**config.mk**
```make
export PLATFORM = ihp-sg13g2
export DESIGN_NAME = timer_bcd_chain_flat
export DESIGN_NICKNAME = d
export VERILOG_FILES = /design/src/rtl/timer_bcd_chain_if.sv /design/src/rtl/timer_bcd_chain.sv /design/src/flat_wrapper.sv
export SDC_FILE = /design/constraint.sdc
export NUM_CORES = 1
export LEC_CHECK = 0
export ABC_AREA = 1
export BUFFER_PORTS_ARGS = -buffer_cell sg13g2_buf_4
export CORE_ASPECT_RATIO = 0.9
export CORE_MARGIN = 20
export CORE_UTILIZATION = 52
export DETAILED_ROUTE_END_ITERATION = 10
export MAX_ROUTING_LAYER = Metal4
export PLACE_DENSITY_LB_ADDON = 0.1
export SYNTH_ARGS = -nofsm -noshare
export SYNTH_HDL_FRONTEND = slang
export SYNTH_SLANG_ARGS = --single-unit
```
**constraint.sdc**
```tcl
create_clock -name clk -period 1.6 [get_ports clk]
set_input_delay 0.24 -clock clk [delete_from_list [all_inputs] [get_ports clk]]
set_output_delay 0.24 -clock clk [all_outputs]
set_load 0.01 [all_outputs]
```
**src/rtl/timer_bcd_chain_if.sv**
```systemverilog
// Load/control/status bundle between the keypad/load logic (master) and the
// BCD countdown timer (slave).
interface timer_bcd_chain_if #(
  parameter int NDIGITS = 4
);
  logic [4*NDIGITS-1:0] data;
  logic                 loadn;
  logic                 start;
  logic                 pause;
  logic                 tick;
  logic [4*NDIGITS-1:0] out;
  logic                 running;
  logic                 zero;
  logic                 done;
  logic [NDIGITS-1:0]   borrow;

  modport master (
    output data, loadn, start, pause, tick,
    input  out, running, zero, done, borrow
  );

  modport slave (
    input  data, loadn, start, pause, tick,
    output out, running, zero, done, borrow
  );
endinterface

```
**src/rtl/timer_bcd_chain.sv**
```systemverilog
// Multi-digit mixed-modulus BCD countdown timer with run/pause/done FSM.
// Define TIMER_CLAMP_EN to clamp out-of-range digits to modulus-1 on load.
//
// state  | meaning
// IDLE   | stopped; waits for start with a non-zero count
// RUN    | counting down on tick
// PAUSED | count held; start resumes
// DONE   | count reached zero; done pulses for this one cycle
module timer_bcd_chain #(
  parameter int                   NDIGITS    = 4,
  parameter logic [4*NDIGITS-1:0] DIGIT_MODS = {4'd10, 4'd10, 4'd6, 4'd10}
) (
  input  logic             clk,
  input  logic             clrn,
  timer_bcd_chain_if.slave bus
);

  localparam int W = 4 * NDIGITS;

  typedef enum logic [1:0] {
    S_IDLE   = 2'd0,
    S_RUN    = 2'd1,
    S_PAUSED = 2'd2,
    S_DONE   = 2'd3
  } state_t;

  state_t         state_q, state_d;
  logic [W-1:0]   cnt_q;
  logic [W-1:0]   cnt_dec;
  logic [W-1:0]   load_val;
  logic           zero_q;
  logic [NDIGITS-1:0] borrow;
  logic           dec_en;

  // Each borrow is decoded directly from the count so there is no ripple chain.
  for (genvar i = 0; i < NDIGITS; i++) begin : g_digit
    localparam logic [3:0] MOD = DIGIT_MODS[4*i+:4];

    if (i == 0) begin : g_b0
      assign borrow[0] = bus.tick & (state_q == S_RUN);
    end else begin : g_bi
      assign borrow[i] = bus.tick & (state_q == S_RUN) & (cnt_q[4*i-1:0] == '0);
    end

    assign cnt_dec[4*i+:4] = !borrow[i]               ? cnt_q[4*i+:4] :
                             (cnt_q[4*i+:4] == 4'd0)  ? MOD - 4'd1    :
                                                        cnt_q[4*i+:4] - 4'd1;

`ifdef TIMER_CLAMP_EN
    assign load_val[4*i+:4] = (bus.data[4*i+:4] >= MOD) ? MOD - 4'd1 : bus.data[4*i+:4];
`else
    assign load_val[4*i+:4] = bus.data[4*i+:4];
`endif
  end

  assign dec_en = bus.loadn & ~bus.pause & borrow[0];

  always_ff @(posedge clk or negedge clrn) begin
    if (!clrn) begin
      cnt_q  <= '0;
      zero_q <= 1'b1;
    end else if (!bus.loadn) begin
      cnt_q  <= load_val;
      zero_q <= (load_val == '0);
    end else if (dec_en) begin
      cnt_q  <= cnt_dec;
      zero_q <= (cnt_dec == '0);
    end
  end

  always_ff @(posedge clk or negedge clrn) begin
    if (!clrn) state_q <= S_IDLE;
    else       state_q <= state_d;
  end

  // Priority within each state: load, then pause, then start, then tick.
  always_comb begin
    state_d = state_q;
    if (!bus.loadn) begin
      state_d = S_IDLE;
    end else begin
      case (state_q)
        S_IDLE: begin
          if (!bus.pause && bus.start && !zero_q) state_d = S_RUN;
        end
        S_RUN: begin
          if (bus.pause)                          state_d = S_PAUSED;
          else if (bus.tick && cnt_dec == '0)     state_d = S_DONE;
        end
        S_PAUSED: begin
          if (!bus.pause && bus.start)            state_d = S_RUN;
        end
        S_DONE:                                   state_d = S_IDLE;
        default:                                  state_d = S_IDLE;
      endcase
    end
  end

  always_comb begin
    bus.out     = cnt_q;
    bus.zero    = zero_q;
    bus.running = (state_q == S_RUN);
    bus.done    = (state_q == S_DONE);
    bus.borrow  = borrow;
  end

endmodule

```
**src/flat_wrapper.sv**
```systemverilog
// flat-port wrapper written by rule: the top's interface ports become plain ports
module timer_bcd_chain_flat 
#(
  parameter int                   NDIGITS    = 4,
  parameter logic [4*NDIGITS-1:0] DIGIT_MODS = {4'd10, 4'd10, 4'd6, 4'd10}
)
  (clk, clrn, bus_data, bus_loadn, bus_start, bus_pause, bus_tick, bus_out, bus_running, bus_zero, bus_done, bus_borrow);
  timer_bcd_chain_if #(.NDIGITS(NDIGITS)) bus_i ();
  input  logic clk;
  input  logic clrn;
  input wire logic [$bits(bus_i.data)-1:0] bus_data;
  input wire logic [$bits(bus_i.loadn)-1:0] bus_loadn;
  input wire logic [$bits(bus_i.start)-1:0] bus_start;
  input wire logic [$bits(bus_i.pause)-1:0] bus_pause;
  input wire logic [$bits(bus_i.tick)-1:0] bus_tick;
  output wire logic [$bits(bus_i.out)-1:0] bus_out;
  output wire logic [$bits(bus_i.running)-1:0] bus_running;
  output wire logic [$bits(bus_i.zero)-1:0] bus_zero;
  output wire logic [$bits(bus_i.done)-1:0] bus_done;
  output wire logic [$bits(bus_i.borrow)-1:0] bus_borrow;
  assign bus_i.data = bus_data;
  assign bus_i.loadn = bus_loadn;
  assign bus_i.start = bus_start;
  assign bus_i.pause = bus_pause;
  assign bus_i.tick = bus_tick;
  assign bus_out = bus_i.out;
  assign bus_running = bus_i.running;
  assign bus_zero = bus_i.zero;
  assign bus_done = bus_i.done;
  assign bus_borrow = bus_i.borrow;
  timer_bcd_chain #(.NDIGITS(NDIGITS), .DIGIT_MODS(DIGIT_MODS)) u_core (.clk(clk), .clrn(clrn), .bus(bus_i));
endmodule
```
**ihp-sg13g2_excerpts/config.mk**
```make
# From ihp-sg13g2/config.mk (excerpt)
# A value set with ?= is a default, which the design's own settings replace.
export DONT_USE_CELLS += \
sg13g2_lgcp_1 \
sg13g2_sighold \
sg13g2_slgcp_1 \
sg13g2_dfrbp_2
export IO_PLACER_V ?= Metal2
export IO_PLACER_H ?= Metal3
export CORE_MARGIN ?= 17.5
export PLACE_DENSITY ?= 0.65
export MIN_ROUTING_LAYER    ?= Metal2
export MAX_ROUTING_LAYER    ?= Metal5
```
**ihp-sg13g2_excerpts/tech.lef**
```lef
# From ihp-sg13g2/lef/sg13g2_tech.lef (excerpt)
LAYER Metal2
  TYPE ROUTING ;
  DIRECTION VERTICAL ;
  PITCH 0.48 ;
  WIDTH 0.20 ;
END Metal2
LAYER Metal3
  TYPE ROUTING ;
  DIRECTION HORIZONTAL ;
  PITCH 0.42 ;
  WIDTH 0.20 ;
END Metal3
LAYER Metal4
  TYPE ROUTING ;
  DIRECTION VERTICAL ;
  PITCH 0.48 ;
  WIDTH 0.20 ;
END Metal4
LAYER Metal5
  TYPE ROUTING ;
  DIRECTION HORIZONTAL ;
  PITCH 0.42 ;
  WIDTH 0.20 ;
END Metal5
# From ihp-sg13g2/lef/sg13g2_stdcell.lef (excerpt)
SITE CoreSite
  CLASS CORE ;
  SIZE 0.48 BY 3.78 ;
END CoreSite
```
**ihp-sg13g2_excerpts/setRC.tcl**
```tcl
# From ihp-sg13g2/setRC.tcl (excerpt)
# Resistance in kohm and capacitance in pF, per um of wire. Final timing uses extracted values instead.
set_layer_rc -layer Metal2 -resistance 2.53519E-03 -capacitance 1.69121E-04
set_layer_rc -layer Metal3 -resistance 1.54329E-03 -capacitance 1.82832E-04
set_layer_rc -layer Metal4 -resistance 6.31424E-04 -capacitance 1.66454E-04
set_layer_rc -layer Metal5 -resistance 6.84051E-04 -capacitance 8.57431E-05
set_wire_rc -signal -resistance 2.07259E-03 -capacitance 1.73072E-04
set_wire_rc -clock -resistance 2.48603E-03 -capacitance 1.44812E-04
```
**ihp-sg13g2_excerpts/cells.lib**
```liberty
/* Excerpt of the cell library that the flow read, with its values unchanged. It holds, for a
   selection of cell families, the type with the most instances after synthesis of the first run. It
   also covers part of the worst setup path after layout of the first run. Delay tables are given
   for some arcs of that path. Other cells, attributes and tables are omitted. */
/* ihp-sg13g2/lib/sg13g2_stdcell_typ_1p20V_25C.lib */
library (sg13g2_stdcell_typ_1p20V_25C) {
  delay_model : table_lookup;
  capacitive_load_unit (1,pf);
  leakage_power_unit : "1pW";
  time_unit : "1ns";
  voltage_unit : "1V";
  input_threshold_pct_fall : 50;
  input_threshold_pct_rise : 50;
  nom_temperature : 25;
  nom_voltage : 1.2;
  output_threshold_pct_fall : 50;
  output_threshold_pct_rise : 50;
  slew_lower_threshold_pct_fall : 20;
  slew_lower_threshold_pct_rise : 20;
  slew_upper_threshold_pct_fall : 80;
  slew_upper_threshold_pct_rise : 80;
  operating_conditions (sg13g2_stdcell_typ_1p20V_25C) {
    process : 1;
    temperature : 25;
    voltage : 1.2;
  }
  lu_table_template (TIMING_DELAY_7x7ds1) {
    variable_1 : input_net_transition;
    variable_2 : total_output_net_capacitance;
  }
  cell (sg13g2_buf_1) {
    area : 7.2576;
    pin (X) {
      direction : "output";
      function : "A";
      max_capacitance : 0.3;
      timing () {
        related_pin : "A";
        timing_sense : positive_unate;
        timing_type : combinational;
        cell_fall (TIMING_DELAY_7x7ds1) {
          index_1 ("0.0186, 0.0966, 0.174, 0.3294, 0.6408, 1.263, 2.5074");
          index_2 ("0.001, 0.0234, 0.039, 0.0648, 0.108, 0.18, 0.3");
          values ( \
            "0.0526983, 0.107891, 0.142774, 0.200168, 0.296146, 0.455843, 0.722237", \
            "0.0854813, 0.142136, 0.177085, 0.234525, 0.330515, 0.491617, 0.756459", \
            "0.105421, 0.163464, 0.198522, 0.256115, 0.352066, 0.511884, 0.778005", \
            "0.132725, 0.194589, 0.229552, 0.287209, 0.383192, 0.54323, 0.809102", \
            "0.16867, 0.237272, 0.27227, 0.32979, 0.425438, 0.585066, 0.851331", \
            "0.212305, 0.292907, 0.329177, 0.387075, 0.482603, 0.641712, 0.908017", \
            "0.262584, 0.362418, 0.402889, 0.463657, 0.559591, 0.719389, 0.985341" \
          );
        }
      }
    }
    pin (A) {
      direction : "input";
      capacitance : 0.00226339;
      rise_capacitance : 0.00229273;
      fall_capacitance : 0.00223405;
    }
  }
  cell (sg13g2_dfrbpq_1) {
    area : 48.9888;
    cell_leakage_power : 510.516;
    pin (Q) {
      direction : "output";
      function : "IQ";
      max_capacitance : 0.3;
    }
    pin (CLK) {
      direction : "input";
      capacitance : 0.00276968;
      rise_capacitance : 0.00296935;
      fall_capacitance : 0.00253673;
    }
    pin (D) {
      direction : "input";
      capacitance : 0.00141962;
      rise_capacitance : 0.00140953;
      fall_capacitance : 0.00142972;
    }
    pin (RESET_B) {
      direction : "input";
      capacitance : 0.00508666;
      rise_capacitance : 0.00509659;
      fall_capacitance : 0.00507838;
    }
    ff (IQ,IQN) {
      clear : "RESET_B'";
      clocked_on : "CLK";
      next_state : "D";
    }
  }
  cell (sg13g2_inv_1) {
    area : 5.4432;
    cell_leakage_power : 63.0032;
    pin (Y) {
      direction : "output";
      function : "!(A)";
      max_capacitance : 0.3;
    }
    pin (A) {
      direction : "input";
      capacitance : 0.00286745;
      rise_capacitance : 0.0029192;
      fall_capacitance : 0.00281571;
    }
  }
  cell (sg13g2_nand2_1) {
    area : 7.2576;
    cell_leakage_power : 81.2456;
    pin (Y) {
      direction : "output";
      function : "!(A*B)";
      max_capacitance : 0.3;
    }
    pin (A) {
      direction : "input";
      capacitance : 0.00288593;
      rise_capacitance : 0.00292764;
      fall_capacitance : 0.00284422;
    }
    pin (B) {
      direction : "input";
      capacitance : 0.00297812;
      rise_capacitance : 0.00309603;
      fall_capacitance : 0.0028602;
    }
  }
  cell (sg13g2_nor2_2) {
    area : 10.8864;
    pin (Y) {
      direction : "output";
      function : "!(A+B)";
      max_capacitance : 0.3;
      timing () {
        related_pin : "B";
        timing_sense : negative_unate;
        timing_type : combinational;
        cell_rise (TIMING_DELAY_7x7ds1) {
          index_1 ("0.0186, 0.0966, 0.174, 0.3294, 0.6408, 1.263, 2.5074");
          index_2 ("0.001, 0.0234, 0.039, 0.0648, 0.108, 0.18, 0.3");
          values ( \
            "0.0310609, 0.0993172, 0.144975, 0.219761, 0.344584, 0.552478, 0.899323", \
            "0.0515849, 0.133242, 0.179925, 0.255235, 0.380412, 0.588677, 0.935714", \
            "0.062146, 0.161613, 0.212425, 0.289809, 0.415365, 0.623506, 0.970105", \
            "0.0767924, 0.204997, 0.266687, 0.354271, 0.486423, 0.696637, 1.04305", \
            "0.0960221, 0.26652, 0.346924, 0.456857, 0.612191, 0.839146, 1.19266", \
            "0.121341, 0.34647, 0.454533, 0.599503, 0.797765, 1.07213, 1.46405", \
            "0.153764, 0.45101, 0.594452, 0.790402, 1.05603, 1.41106, 1.90204" \
          );
        }
      }
    }
    pin (A) {
      direction : "input";
      capacitance : 0.00580332;
      rise_capacitance : 0.0057576;
      fall_capacitance : 0.00584904;
    }
    pin (B) {
      direction : "input";
      capacitance : 0.00560432;
      rise_capacitance : 0.00575112;
      fall_capacitance : 0.00545751;
    }
  }
}
```
; ---- The excerpt's cells in the synthesized netlist of the first run
[synth_cells_by_type]
columns = cell, n, total_area_um2
row1 = nand2_1, 26, 188.7
row2 = inv_1, 24, 130.6
row3 = dfrbpq_1, 19, 930.8
row4 = buf_1, 3, 21.8
row5 = nor2_2, 2, 21.8
row6 = types not in the excerpt (17), 98, 957.6
row7 = all cells, 172, 2251.3

; ---- Cell delays on the worst setup path of the routed design of the first run
; Extracted parasitics: loads include the wires, and delays are computed at the effective capacitance, not at the whole load.
[layout_path_start]
kind = register -> register
launch_clock_arrival_ns = 0.1899
[layout_path_arcs]
columns = cell, arc, edges, wire_delay_in_ns, input_transition_ns, output_load_pF, arc_delay_ns
row1 = dfrbpq_1, CLK to Q, rise to fall, 0.0000, 0.0569, 0.0243, 0.2294
row2 = inv_4, A to Y, fall to rise, 0.0003, 0.0804, 0.0080, 0.0349
row3 = nand3_1, A to Y, rise to fall, 0.0000, 0.0267, 0.0132, 0.1216
row4 = nor3_2, C to Y, fall to rise, 0.0002, 0.1318, 0.0068, 0.1040
row5 = nand3_1, A to Y, rise to fall, 0.0000, 0.0936, 0.0096, 0.1249
row6 = nor2_2, B to Y, fall to rise, 0.0000, 0.1120, 0.0142, 0.1040
row7 = nand4_1, A to Y, rise to fall, 0.0001, 0.0874, 0.0109, 0.1619
row8 = buf_1, A to X, fall to fall, 0.0001, 0.1546, 0.0112, 0.1266
row9 = nor3_2, C to Y, fall to rise, 0.0001, 0.0465, 0.0158, 0.1222
row10 = nand3_1, A to Y, rise to fall, 0.0002, 0.1318, 0.0078, 0.1241
row11 = nand2_1, B to Y, fall to rise, 0.0000, 0.1006, 0.0065, 0.0730
row12 = nand2_2, A to Y, rise to fall, 0.0000, 0.0531, 0.0090, 0.0561
row13 = nand2_2, A to Y, fall to rise, 0.0002, 0.0450, 0.0045, 0.0324
[layout_path_end]
t_arrival_ns = 1.6066
t_required_ns = 1.6777
path_slack_ns = 0.0712

==> results of run 1 <==
power by group:
group | total (mW) | internal [mW] | switching [mW]
clock network | 0.169 | 0.0641 | 0.105
logic | 0.279 | 0.138 | 0.140
registers | 0.755 | 0.704 | 0.0503
total | 1.20 | 0.906 | 0.296
metrics by stage:
| stage | instances | setup slack, ns |
|---|---|---|
| after detailed placement | 225 | 0.0579 |
| final | 233 | 0.0711 |
| after CTS | 232 | 0.0505 |
| after global placement | 225 | 0.134 |
| after floorplan | 172 | 0.149 |
| after global routing | 233 | -0.0124 |
state kept, by name, summed over array words and instances (netlist names):
| signal | cells |
|---|---|
| u_core.bus.out | 16 |
| u_core.bus.zero | 1 |
| u_core.state_q | 2 |
worst reg2reg max path, stage by stage (launching register included):
cell             delay (ns)
sg13g2_dfrbpq_1        0.23
sg13g2_inv_4           0.04
sg13g2_nand3_1         0.12
sg13g2_nor3_2          0.10
sg13g2_nand3_1         0.12
sg13g2_nor2_2          0.10
sg13g2_nand4_1         0.16
sg13g2_buf_1           0.13
sg13g2_nor3_2          0.12
sg13g2_nand3_1         0.12
sg13g2_nand2_1         0.07
sg13g2_nand2_2         0.06
sg13g2_nand2_2         0.03
final timing paths:
path	startpoint	slack [ns]	to	depth (start not counted)
max	u_core.state_q[1]$_DFFE_PN0P_	0.07	u_core.bus.out[15]$_DFFE_PN0P_	12
min	clrn	0.23	u_core.bus.out[1]$_DFFE_PN0P_	1
max reg2reg	u_core.state_q[1]$_DFFE_PN0P_	0.07	u_core.bus.out[15]$_DFFE_PN0P_	12
min reg2reg	u_core.bus.zero$_DFFE_PN1P_	0.34	u_core.bus.zero$_DFFE_PN1P_	2
max in group asynchronous	clrn	1.07	u_core.bus.out[10]$_DFFE_PN0P_	2
min in group clk	bus_data[2]	0.23	u_core.bus.out[2]$_DFFE_PN0P_	3
cell families after synthesis:
logic type,after synthesis,share of synthesized area [%]
AO/OA/AOI/OAI,34,14.8
flip-flops,19,41.3
buffers and inverters,28,7.25
AND/OR/NAND/NOR,86,33.4
XOR/XNOR,5,3.22
cell usage in the layout, fill, tap and decap left out, drive strengths merged:
cell type	n
nand3	14
a221oi	1
a22oi	11
inv	26
and2	2
nand2	28
buf	63
nor2	19
nor4	5
nand4	4
xnor2	4
o21ai	15
nand2b	8
dfrbpq	19
nor3	6
xor2	1
a21oi	7
final cells by class:
type	instances	area, µm²	share of cell area [%]
clock inverter	1	5.44	0.180
clock buffer	5	45.4	1.50
sequential	19	931	30.8
timing repair buffer	58	740	24.5
multi-input combinational	125	1160	38.3
inverter	25	142	4.68
Yosys cell counts:
| cell type | instances |
|---|---|
| sg13g2_nand2_1 | 26 |
| sg13g2_inv_1 | 24 |
| sg13g2_dfrbpq_1 | 19 |
| sg13g2_nor2_1 | 17 |
| sg13g2_o21ai_1 | 15 |
| sg13g2_nand3_1 | 14 |
| sg13g2_a22oi_1 | 11 |
| sg13g2_nand2b_1 | 8 |
| sg13g2_a21oi_1 | 7 |
| sg13g2_nand4_1 | 4 |
| sg13g2_nor3_1 | 4 |
| sg13g2_nor4_1 | 4 |
| sg13g2_xnor2_1 | 4 |
| sg13g2_buf_1 | 3 |
| sg13g2_and2_1 | 2 |
| sg13g2_nand2_2 | 2 |
| sg13g2_nor2_2 | 2 |
| sg13g2_nor3_2 | 2 |
| sg13g2_a221oi_1 | 1 |
| sg13g2_inv_4 | 1 |
| sg13g2_nor4_2 | 1 |
| sg13g2_xor2_1 | 1 |
timing repair:
action                                  CTS  global route
hold buffers                              0             0
setup buffers                             1             1
pin swaps                                 0             1
endpoints found under the setup margin    1             2
routing by layer:
metal	GRT usage, %	wire, µm	share of wire, %
Metal2	18.5	2720	48
Metal3	11.6	2590	45
Metal4	0.212	400	7.0
Metal5	-	0	0
==> flow_summary.rst, run 1 <==
.. list-table::
   :header-rows: 1

   * - Metric
     - Value
   * - Initial cell density of the core
     - 57.5%
   * - Ordered cell list for the critical path
     - inv_4 -> nand3_1 -> nor3_2 -> nand3_1 -> nor2_2 -> nand4_1 -> buf_1 -> nor3_2 -> nand3_1 -> nand2_1 -> nand2_2 -> nand2_2
   * - Maximum operating frequency
     - 0.654 GHz
   * - Avg WL per Cell
     - 24.5 µm
   * - Quantity of I/O buffers inserted on ports
     - 44
   * - Initial antenna violation count
     - 0
   * - Tcrit/Tclk final
     - 95.6%
   * - Worst VDD drop
     - 6.91 mV
   * - Number of global-route vias before repair
     - 1436
   * - Max-cap viol count
     - 0
   * - Row count
     - 15
   * - Proportion of netlist area held by the largest area contributor
     - 41.3%
   * - Hold violation count in the final report
     - 0
   * - Largest area contributor in the netlist
     - sg13g2_dfrbpq_1
   * - Filler Cells Inserted
     - 167
   * - Number of detailed-route iterations in the first pass
     - 4
   * - Startpoint kind of the worst setup timing path
     - register
   * - Total grt overflow
     - 0
   * - Cell mode on critical path
     - sg13g2_nand3_1
   * - Maximum level of the CTS H-tree
     - 2
   * - TritonCTS buffer count
     - 5
   * - Share of synthesized area occupied by flip-flops and latches
     - 41.3%
   * - Final clock skew
     - 0.00157 ns
   * - Final max-slew violation count
     - 0
   * - Run status
     - complete, no violations
   * - Required time of the worst setup path
     - 1.68 ns
   * - Detailed-route DRC error count
     - 0
   * - Y dimension of the die
     - 102 µm
   * - Worst-path fanout max
     - 4
   * - Clock root buffer
     - sg13g2_buf_2
   * - Total leakage power
     - 78.5 nW
   * - Post-detail-place hpwl
     - 4630 µm
   * - Fraction of layout instances using a drive strength above 1
     - 24.5%
   * - Max-fanout violation count
     - 0
   * - Synthesized area
     - 2250 µm²
   * - Number of DRC markers in iteration 0
     - 102
   * - Slew at the pin with the worst max-slew slack
     - 0.241 ns
   * - Top post-synthesis cells by area
     - sg13g2_dfrbpq_1 41%, sg13g2_nand2_1 8.4%, sg13g2_o21ai_1 6.0%, sg13g2_inv_1 5.8%, sg13g2_nand3_1 5.6%
   * - Number of diodes added for antenna fixing
     - 0
   * - Crit. End Element
     - register
   * - Final Setup Violations
     - 0
   * - Family with the most delay on the worst path
     - simple AND/OR/NAND/NOR gates
   * - Finished layout cell area
     - 3020 µm²
   * - TritonCTS clock tree
     - built
   * - Largest net degree at the start of global routing
     - 9
   * - Die Width
     - 109 µm
   * - Type of the worst setup path
     - register to register
   * - Combined global-route utilization of all metal layers
     - 10.2%
   * - Total power density per cell area
     - 398 nW/µm²
   * - Vias per std cell
     - 6.16
   * - Clk sinks
     - 19
   * - Die area
     - 11200 µm²
   * - Setup tns final
     - 0 ns
   * - Pwr Total
     - 1.20 mW
   * - Per-instance average area after synthesis
     - 13.1 µm²
   * - Clock slew at the register clock pins of the worst setup and hold paths
     - 0.06 ns
   * - Slowest library cell on the worst path
     - sg13g2_dfrbpq_1
   * - Number of unique standard cell types used by synthesis
     - 22
   * - Global-route wire length before repair
     - 9230 µm
   * - Headroom to the max-slew limit
     - 90.4%
   * - Maximum buffer depth of the clock tree
     - 2
   * - Clock latency reported for the late side of the worst-skew pair
     - 0.19 ns
   * - Count of state elements after synthesis
     - 19
   * - Aggregate routed wire length
     - 5710 µm
   * - Hold WS
     - 0.230 ns
   * - Crit path buffers/inverters
     - 2
   * - Residual antenna-violating net count after detailed routing
     - 0
   * - Unrepaired setup endpoints after global routing
     - yes
   * - Tapcell count
     - 0
   * - Vias after detailed routing
     - 1436
   * - Floorplan core area
     - 3920 µm²
   * - Post-Synthesis Cells
     - 172
   * - GP Congestion
     - 0.685
   * - Maximum single-stage delay on the critical path
     - 0.23 ns
   * - Synthesized Nets
     - 194
   * - Num ports
     - 45
   * - Warnings, synthesis
     - 1
   * - Final #Nets
     - 256
   * - Layout area overhead
     - 34.2%
   * - Core Util, Final
     - 77.1%
   * - Minimum clock period after layout
     - 1.53 ns
   * - Data arrival time at the worst-slack endpoint
     - 1.61 ns
   * - Count of instances resized after the clock tree is built
     - 0
   * - Class of the most critical hold timing path
     - input pin to asynchronous set/reset pin
   * - Cell area after placement
     - 2960 µm²
(Power assumes the default switching activity.)
==> inputs of run 2 (changes only) <==
CORE_ASPECT_RATIO = not set   (was 0.9)
CORE_UTILIZATION = 53   (was 52)
CTS_BUF_LIST = sg13g2_buf_4   (was not set)
==> run 2 against run 1 <==
Total power is 5.2% higher; clock power is 34% higher; via count is 1.3% higher; core utilization is 1.5 points higher; global-route usage is 0.44 points higher; register-to-register slack hardly changed; cell area is 2.0% higher; critical path type unchanged.
==> flow_summary.rst, run 2 (same netlist as run 1, synthesis figures left out) <==
.. list-table::
   :header-rows: 1

   * - Metric
     - Value
   * - Slew at the pin with the worst max-slew slack
     - 0.232 ns (-0.00880 ns)
   * - Filler Cells Inserted
     - 163 (-2.4%)
   * - Y dimension of the die
     - 105 µm (+2.7%)
   * - Fraction of layout instances using a drive strength above 1
     - 24.9% (+0.43 points)
   * - Row count
     - 16 (+1)
   * - Clock root buffer
     - sg13g2_buf_4
   * - Fin worst setup slack
     - 0.0588 ns (-0.0124 ns)
   * - Total power density per cell area
     - 410 nW/µm² (+3.1%)
   * - Post-detail-place hpwl
     - 4740 µm (+2.3%)
   * - Number of diodes added for antenna fixing
     - 0 (unchanged)
   * - Final #Nets
     - 260 (+1.6%)
   * - Largest net degree at the start of global routing
     - 9 (unchanged)
   * - Num ports
     - 45 (unchanged)
   * - Crit path buffers/inverters
     - 2 (unchanged)
   * - Maximum level of the CTS H-tree
     - 2 (unchanged)
   * - Initial cell density of the core
     - 57.5% (unchanged)
   * - Total stage count of the critical path
     - 12 (unchanged)
   * - Number of global-route vias before repair
     - 1433 (-0.21%)
   * - Final Setup Violations
     - 0 (unchanged)
   * - GP Congestion
     - 0.649 (-5.3%)
   * - Reg2Reg Setup Slack
     - 0.06 ns (about the same)
   * - Total grt overflow
     - 0 (unchanged)
   * - Floorplan core area
     - 3920 µm² (unchanged)
   * - Avg WL per Cell
     - 24.5 µm (-0.12%)
   * - Final max-slew violation count
     - 0 (unchanged)
   * - Initial antenna violation count
     - 0 (unchanged)
   * - Crit. End Element
     - register
   * - Metal2 layer usage reported by global route
     - 20.8% (+2.3 points)
   * - Startpoint kind of the worst setup timing path
     - register
   * - Tcrit/Tclk final
     - 96.3% (+0.77 points)
   * - Type of the worst setup path
     - register to register
   * - Die Width
     - 105 µm (-3.8%)
   * - TritonCTS clock tree
     - built
   * - Run status
     - complete, no violations
   * - Unrepaired setup endpoints after global routing
     - yes
   * - Max-cap viol count
     - 0 (unchanged)
   * - Detailed-route DRC error count
     - 0 (unchanged)
   * - Final clock skew
     - 0.00393 ns (+0.00235 ns)
   * - Flip-flop count of the largest register after layout
     - 16 (unchanged)
   * - Number of DRC markers in iteration 0
     - 121 (+19%)
   * - Vias per std cell
     - 6.14 (-0.39%)
   * - Worst VDD drop
     - 4.84 mV (-30%)
   * - Tapcell count
     - 0 (unchanged)
   * - Layout area overhead
     - 36.8%
   * - Launch point of the critical path
     - u_core.state_q[1]$_DFFE_PN0P_
   * - Commonest cells after routing, fill and taps aside
     - 49 x sg13g2_buf_4, 26 x sg13g2_nand2_1, 25 x sg13g2_inv_1
   * - DP Worst Slack
     - 0.0612 ns (+0.00324 ns)
   * - Data arrival time at the worst-slack endpoint
     - 1.61 ns (about the same)
   * - Family with the most delay on the worst path
     - simple AND/OR/NAND/NOR gates
   * - Max-fanout violation count
     - 0 (unchanged)
   * - Pwr Total
     - 1.26 mW (+5.2%)
   * - Class of the most critical hold timing path
     - input pin to asynchronous set/reset pin
   * - Hold WS
     - 0.236 ns (+0.00606 ns)
   * - Number of detailed-route iterations in the first pass
     - 4 (unchanged)
   * - Global-route layer with the greatest usage
     - Metal2
   * - Clock latency reported for the late side of the worst-skew pair
     - 0.19 ns (about the same)
   * - Aggregate routed wire length
     - 5810 µm (+1.6%)
   * - Most common library cell in the layout ignoring fill and taps
     - sg13g2_buf_4
   * - Clock slew at the register clock pins of the worst setup and hold paths
     - 0.04 ns (-0.02 ns)
   * - Cell mode on critical path
     - sg13g2_nand3_1
   * - Clk sinks
     - 19 (unchanged)
   * - Quantity of I/O buffers inserted on ports
     - 44 (unchanged)
   * - Maximum single-stage delay on the critical path
     - 0.21 ns (-0.02 ns)
   * - Setup tns final
     - 0 ns (unchanged)
   * - Combined global-route utilization of all metal layers
     - 10.7% (+0.44 points)
   * - GRT Metal3 Usage
     - 11.0% (-0.62 points)
   * - Maximum operating frequency
     - 0.649 GHz (-0.80%)
   * - Minimum clock period after layout
     - 1.54 ns (+0.0124 ns)
   * - Worst-path fanout max
     - 4 (unchanged)
   * - Total leakage power
     - 77.4 nW (-1.3%)
   * - Residual antenna-violating net count after detailed routing
     - 0 (unchanged)
   * - Required time of the worst setup path
     - 1.67 ns (about the same)
   * - Source of the worst register-to-register timing path
     - u_core.state_q[1]$_DFFE_PN0P_
   * - Global-route wire length before repair
     - 9110 µm (-1.3%)
   * - TritonCTS buffer count
     - 5 (unchanged)
   * - Ordered cell list for the critical path
     - inv_4 -> nand3_1 -> nor3_2 -> nand3_1 -> nor2_2 -> nand4_1 -> buf_2 -> nor3_2 -> nand3_1 -> nand2_1 -> nand2_2 -> nand2_2
   * - Maximum buffer depth of the clock tree
     - 2 (unchanged)
   * - Vias after detailed routing
     - 1455 (+1.3%)
   * - Metal4 usage in global routing
     - 0.180% (-0.032 points)
   * - Headroom to the max-slew limit
     - 90.8% (+0.35 points)
   * - Die area
     - 11100 µm² (-1.2%)
   * - Slowest library cell on the worst path
     - sg13g2_dfrbpq_2
   * - Hold violation count in the final report
     - 0 (unchanged)
   * - Number of cells on the worst reg-to-reg path
     - 12 (unchanged)
run 2: changes by cell type in the layout (fill, tap and decap cells not counted):
cell / before / now
sg13g2_dfrbpq_2: 0 / 1
sg13g2_buf_2: 5 / 1
sg13g2_dfrbpq_1: 19 / 18
sg13g2_buf_1: 14 / 17
sg13g2_buf_4: 44 / 49
run 2: worst reg2reg max path, delay by kind of cell (launching register included):
kind          cells  stage delay (ns)
buf+inv           2             0.16
simple gates     10             1.06
flops             1             0.21
run 2: path summary, 6_finish.rpt:
kind | to
max | u_core.bus.out[15]$_DFFE_PN0P_
min | u_core.bus.out[3]$_DFFE_PN0P_
max reg2reg | u_core.bus.out[15]$_DFFE_PN0P_
min reg2reg | u_core.bus.zero$_DFFE_PN1P_
max in group asynchronous | u_core.bus.zero$_DFFE_PN1P_
min in group clk | u_core.bus.out[2]$_DFFE_PN0P_
run 2: final cells by class:
class	count	area (µm²)	area share [%]
multi-input cells	125	1160	37.6
flip-flops and latches	19	933	30.3
repair buffers	62	771	25.0
inverters	25	142	4.59
clock buffers	5	72.6	2.36
clock inverters	1	5.44	0.177
run 2: per-stage QoR:
stage | util, % | cell area [µm²] | std cells
detailed placement | 75.4 | 2960 | 225
floorplan | - | 2250 | 172
global route | 78.6 | 3080 | 237
CTS | 77.6 | 3040 | 232
finish | 78.6 | 3080 | 237
global placement | 75.4 | 2960 | 225
run 2: where the power goes:
part           switching, mW  internal, mW
combinational          0.141         0.140
sequential            0.0497         0.708
clock                  0.109         0.117
total                  0.300         0.965
run 2: layer usage:
metal | vias up | part of all wire (%) | routed length [µm]
Metal3 | 60 | 43 | 2470
Metal2 | 663 | 53 | 3060
Metal4 | 0 | 4.8 | 279
Metal5 | - | 0 | 0
Metal1 | 732 | - | -
run 2: timing repair:
action / CTS / global route
pin swaps: 0 / 4
hold buffers: 0 / 0
endpoints found under the setup margin: 1 / 4
resized for setup: 0 / 2
setup buffers: 1 / 5
==> inputs of run 3 (changes only) <==
CORE_MARGIN = 18   (was 20)
==> run 3 against run 2 <==
Worst hold slack better by 0.0050 ns; first-iteration DRC count up 32%; register-to-register slack better by 0.02 ns; worst setup slack better by 0.016 ns; total power down 0.42%; routed wire length down 2.7%; core utilization down 4.7 points; non-clock buffer count down 1; largest cell class unchanged.
==> flow_summary.rst, run 3 (same netlist as run 1, synthesis figures left out) <==
.. list-table::
   :header-rows: 1

   * - Metric
     - Value
   * - Run status
     - complete, no violations
   * - Maximum level of the CTS H-tree
     - 2 (unchanged)
   * - Cell mode on critical path
     - sg13g2_nand3_1
   * - Slew at the pin with the worst max-slew slack
     - 0.240 ns (+0.00797 ns)
   * - Tapcell count
     - 0 (unchanged)
   * - TritonCTS clock tree
     - built
   * - Finished layout cell area
     - 3080 µm² (-0.12%)
   * - Type of the worst setup path
     - register to register
   * - Avg WL per Cell
     - 23.9 µm (-2.2%)
   * - Final Setup Violations
     - 0 (unchanged)
   * - Quantity of I/O buffers inserted on ports
     - 44 (unchanged)
   * - Clock root buffer
     - sg13g2_buf_4
   * - Minimum clock period after layout
     - 1.53 ns (-0.0156 ns)
   * - Slowest library cell on the worst path
     - sg13g2_dfrbpq_1
   * - Sum of Metal4 wire segment lengths after detailed routing
     - 334 µm (+20%)
   * - GP Congestion
     - 0.656 (+1.1%)
   * - Tcrit/Tclk final
     - 95.4% (-0.97 points)
   * - Total grt overflow
     - 0 (unchanged)
   * - Clock group share of total power
     - 17.9% (about the same)
   * - Vias per std cell
     - 6.00 (-2.3%)
   * - Pwr Total
     - 1.26 mW (-0.42%)
   * - Startpoint kind of the worst setup timing path
     - register
   * - Combined global-route utilization of all metal layers
     - 11.0% (+0.35 points)
   * - Die area
     - 10200 µm² (-7.5%)
   * - Headroom to the max-slew limit
     - 90.4% (-0.32 points)
   * - Final #Nets
     - 259 (-0.38%)
   * - Final clock skew
     - 0.00521 ns (+0.00129 ns)
   * - Initial cell density of the core
     - 54.1% (-3.4 points)
   * - Detailed-route DRC error count
     - 0 (unchanged)
   * - Final max-slew violation count
     - 0 (unchanged)
   * - Y dimension of the die
     - 101 µm (-3.8%)
   * - Global-route wire length before repair
     - 9170 µm (+0.63%)
   * - Max-fanout violation count
     - 0 (unchanged)
   * - Number of global-route vias before repair
     - 1419 (-0.98%)
   * - Die Width
     - 101 µm (-3.8%)
   * - Maximum operating frequency
     - 0.655 GHz (+1.0%)
   * - Worst-path fanout max
     - 4 (unchanged)
   * - Maximum buffer depth of the clock tree
     - 2 (unchanged)
   * - Metal2 WL
     - 2960 µm (-3.1%)
   * - Hold WS
     - 0.241 ns (+0.00496 ns)
   * - Filler Cells Inserted
     - 196 (+20%)
   * - Data arrival time at the worst-slack endpoint
     - 1.60 ns (about the same)
   * - Layout area overhead
     - 36.7%
   * - Unrepaired setup endpoints after global routing
     - no
   * - Switching pwr
     - 0.296 mW (-1.3%)
   * - Largest net degree at the start of global routing
     - 9 (unchanged)
   * - Number of detailed-route iterations in the first pass
     - 4 (unchanged)
   * - Class of the most critical hold timing path
     - input pin to asynchronous set/reset pin
   * - Clk sinks
     - 19 (unchanged)
   * - Power share of the sequential group
     - 60.3% (+0.4 points)
   * - Vias after detailed routing
     - 1416 (-2.7%)
   * - Clock latency reported for the late side of the worst-skew pair
     - 0.19 ns (about the same)
   * - TritonCTS buffer count
     - 5 (unchanged)
   * - Row count
     - 17 (+1)
   * - Fin worst setup slack
     - 0.0743 ns (+0.0156 ns)
   * - Ordered cell list for the critical path
     - nand3_1 -> nor3_2 -> nand3_1 -> nor2_2 -> nand4_1 -> buf_1 -> nor3_2 -> nand3_1 -> buf_1 -> nand3_1 -> nand2_1
   * - Number of diodes added for antenna fixing
     - 0 (unchanged)
   * - Fin cells
     - 236 (-0.42%)
   * - Number of placed instances with taps included
     - 225 (unchanged)
   * - Fraction of layout instances using a drive strength above 1
     - 25.4% (+0.53 points)
   * - Total leakage power
     - 89.7 nW (+16%)
   * - Sum of Metal3 wire segment lengths after detailed routing
     - 2350 µm (-4.7%)
   * - Internal power of the cells
     - 0.963 mW (-0.13%)
   * - Setup tns final
     - 0 ns (unchanged)
   * - Required time of the worst setup path
     - 1.67 ns (about the same)
   * - Hold violation count in the final report
     - 0 (unchanged)
   * - Most common library cell in the layout ignoring fill and taps
     - sg13g2_buf_4
   * - Number of DRC markers in iteration 0
     - 160 (+32%)
   * - Flip-flop count of the largest register after layout
     - 16 (unchanged)
   * - Floorplan core area
     - 4160 µm² (+6.3%)
   * - Num ports
     - 45 (unchanged)
   * - DP Worst Slack
     - 0.0416 ns (-0.0195 ns)
   * - Aggregate routed wire length
     - 5650 µm (-2.7%)
   * - Crit. End Element
     - register
   * - Commonest cells after routing, fill and taps aside
     - 49 x sg13g2_buf_4, 26 x sg13g2_nand2_1, 25 x sg13g2_inv_1
   * - Portion of total power attributed to combinational logic
     - 21.8% (-0.4 points)
   * - Cell area after placement
     - 2960 µm² (unchanged)
   * - Max-cap viol count
     - 0 (unchanged)
   * - Maximum single-stage delay on the critical path
     - 0.21 ns (about the same)
   * - Worst VDD drop
     - 3.28 mV (-32%)
   * - Top routing layer used
     - Metal4
   * - Total power density per cell area
     - 409 nW/µm² (-0.30%)
   * - Residual antenna-violating net count after detailed routing
     - 0 (unchanged)
   * - Post-detail-place hpwl
     - 4600 µm (-2.9%)
   * - Clock slew at the register clock pins of the worst setup and hold paths
     - 0.04 ns (about the same)
   * - Switching power share of the total
     - 23.5% (-0.22 points)
   * - Core Util, Final
     - 73.9% (-4.7 points)
   * - Quantity of hold-fixing buffers added after cts
     - 0 (unchanged)
   * - Initial antenna violation count
     - 0 (unchanged)
[run 3: worst max-delay path: cells and delay by family (launching register included)]
| family | cells | cell delay, ns |
|---|---|---|
| flip-flops | 1 | 0.21 |
| buffers and inverters | 2 | 0.22 |
| AND/OR/NAND/NOR | 9 | 0.97 |
[run 3: layer usage]
metal | vias to the layer above | track usage [%]
Metal5 | - | -
Metal4 | 0 | 0
Metal3 | 57 | 11.5
Metal2 | 632 | 21.5
Metal1 | 727 | -
[run 3: final cells by class]
| class | instances | area [µm²] | area share (%) |
|---|---|---|---|
| repair buffers | 61 | 764 | 24.8 |
| clock buffers | 5 | 72.6 | 2.36 |
| flip-flops and latches | 19 | 933 | 30.3 |
| inverters | 25 | 142 | 4.60 |
| clock inverters | 1 | 5.44 | 0.177 |
| multi-input cells | 125 | 1160 | 37.7 |
[run 3: final timing paths]
| check | cells past startpoint | from | slack (ns) | end |
|---|---|---|---|---|
| min reg2reg | 2 | u_core.bus.zero$_DFFE_PN1P_ | 0.32 | u_core.bus.zero$_DFFE_PN1P_ |
| min in group clk | 3 | bus_data[2] | 0.25 | u_core.bus.out[2]$_DFFE_PN0P_ |
| max in group asynchronous | 2 | clrn | 1.05 | u_core.bus.out[12]$_DFFE_PN0P_ |
| max | 11 | u_core.state_q[0]$_DFFE_PN0P_ | 0.07 | u_core.bus.out[13]$_DFFE_PN0P_ |
| min | 1 | clrn | 0.24 | u_core.bus.out[3]$_DFFE_PN0P_ |
| max reg2reg | 11 | u_core.state_q[0]$_DFFE_PN0P_ | 0.07 | u_core.bus.out[13]$_DFFE_PN0P_ |
[run 3: power by group through the flow]
stage          Combinational (mW)  Clock [mW]  Sequential [mW]
2_1_floorplan               0.116           0            0.762
3_3_place_gp                0.266           0            0.760
3_5_place_dp                0.274           0            0.763
4_1_cts                     0.276       0.230            0.756
5_1_grt                     0.303       0.254            0.765
6_report                    0.275       0.226            0.759
[run 3: repair_timing]
action / 4_1_cts / 5_1_grt
cloned: 0 / 0
resized for setup: 0 / 3
setup buffers: 1 / 4
pin swaps: 0 / 4
setup endpoints to repair: 1 / 5
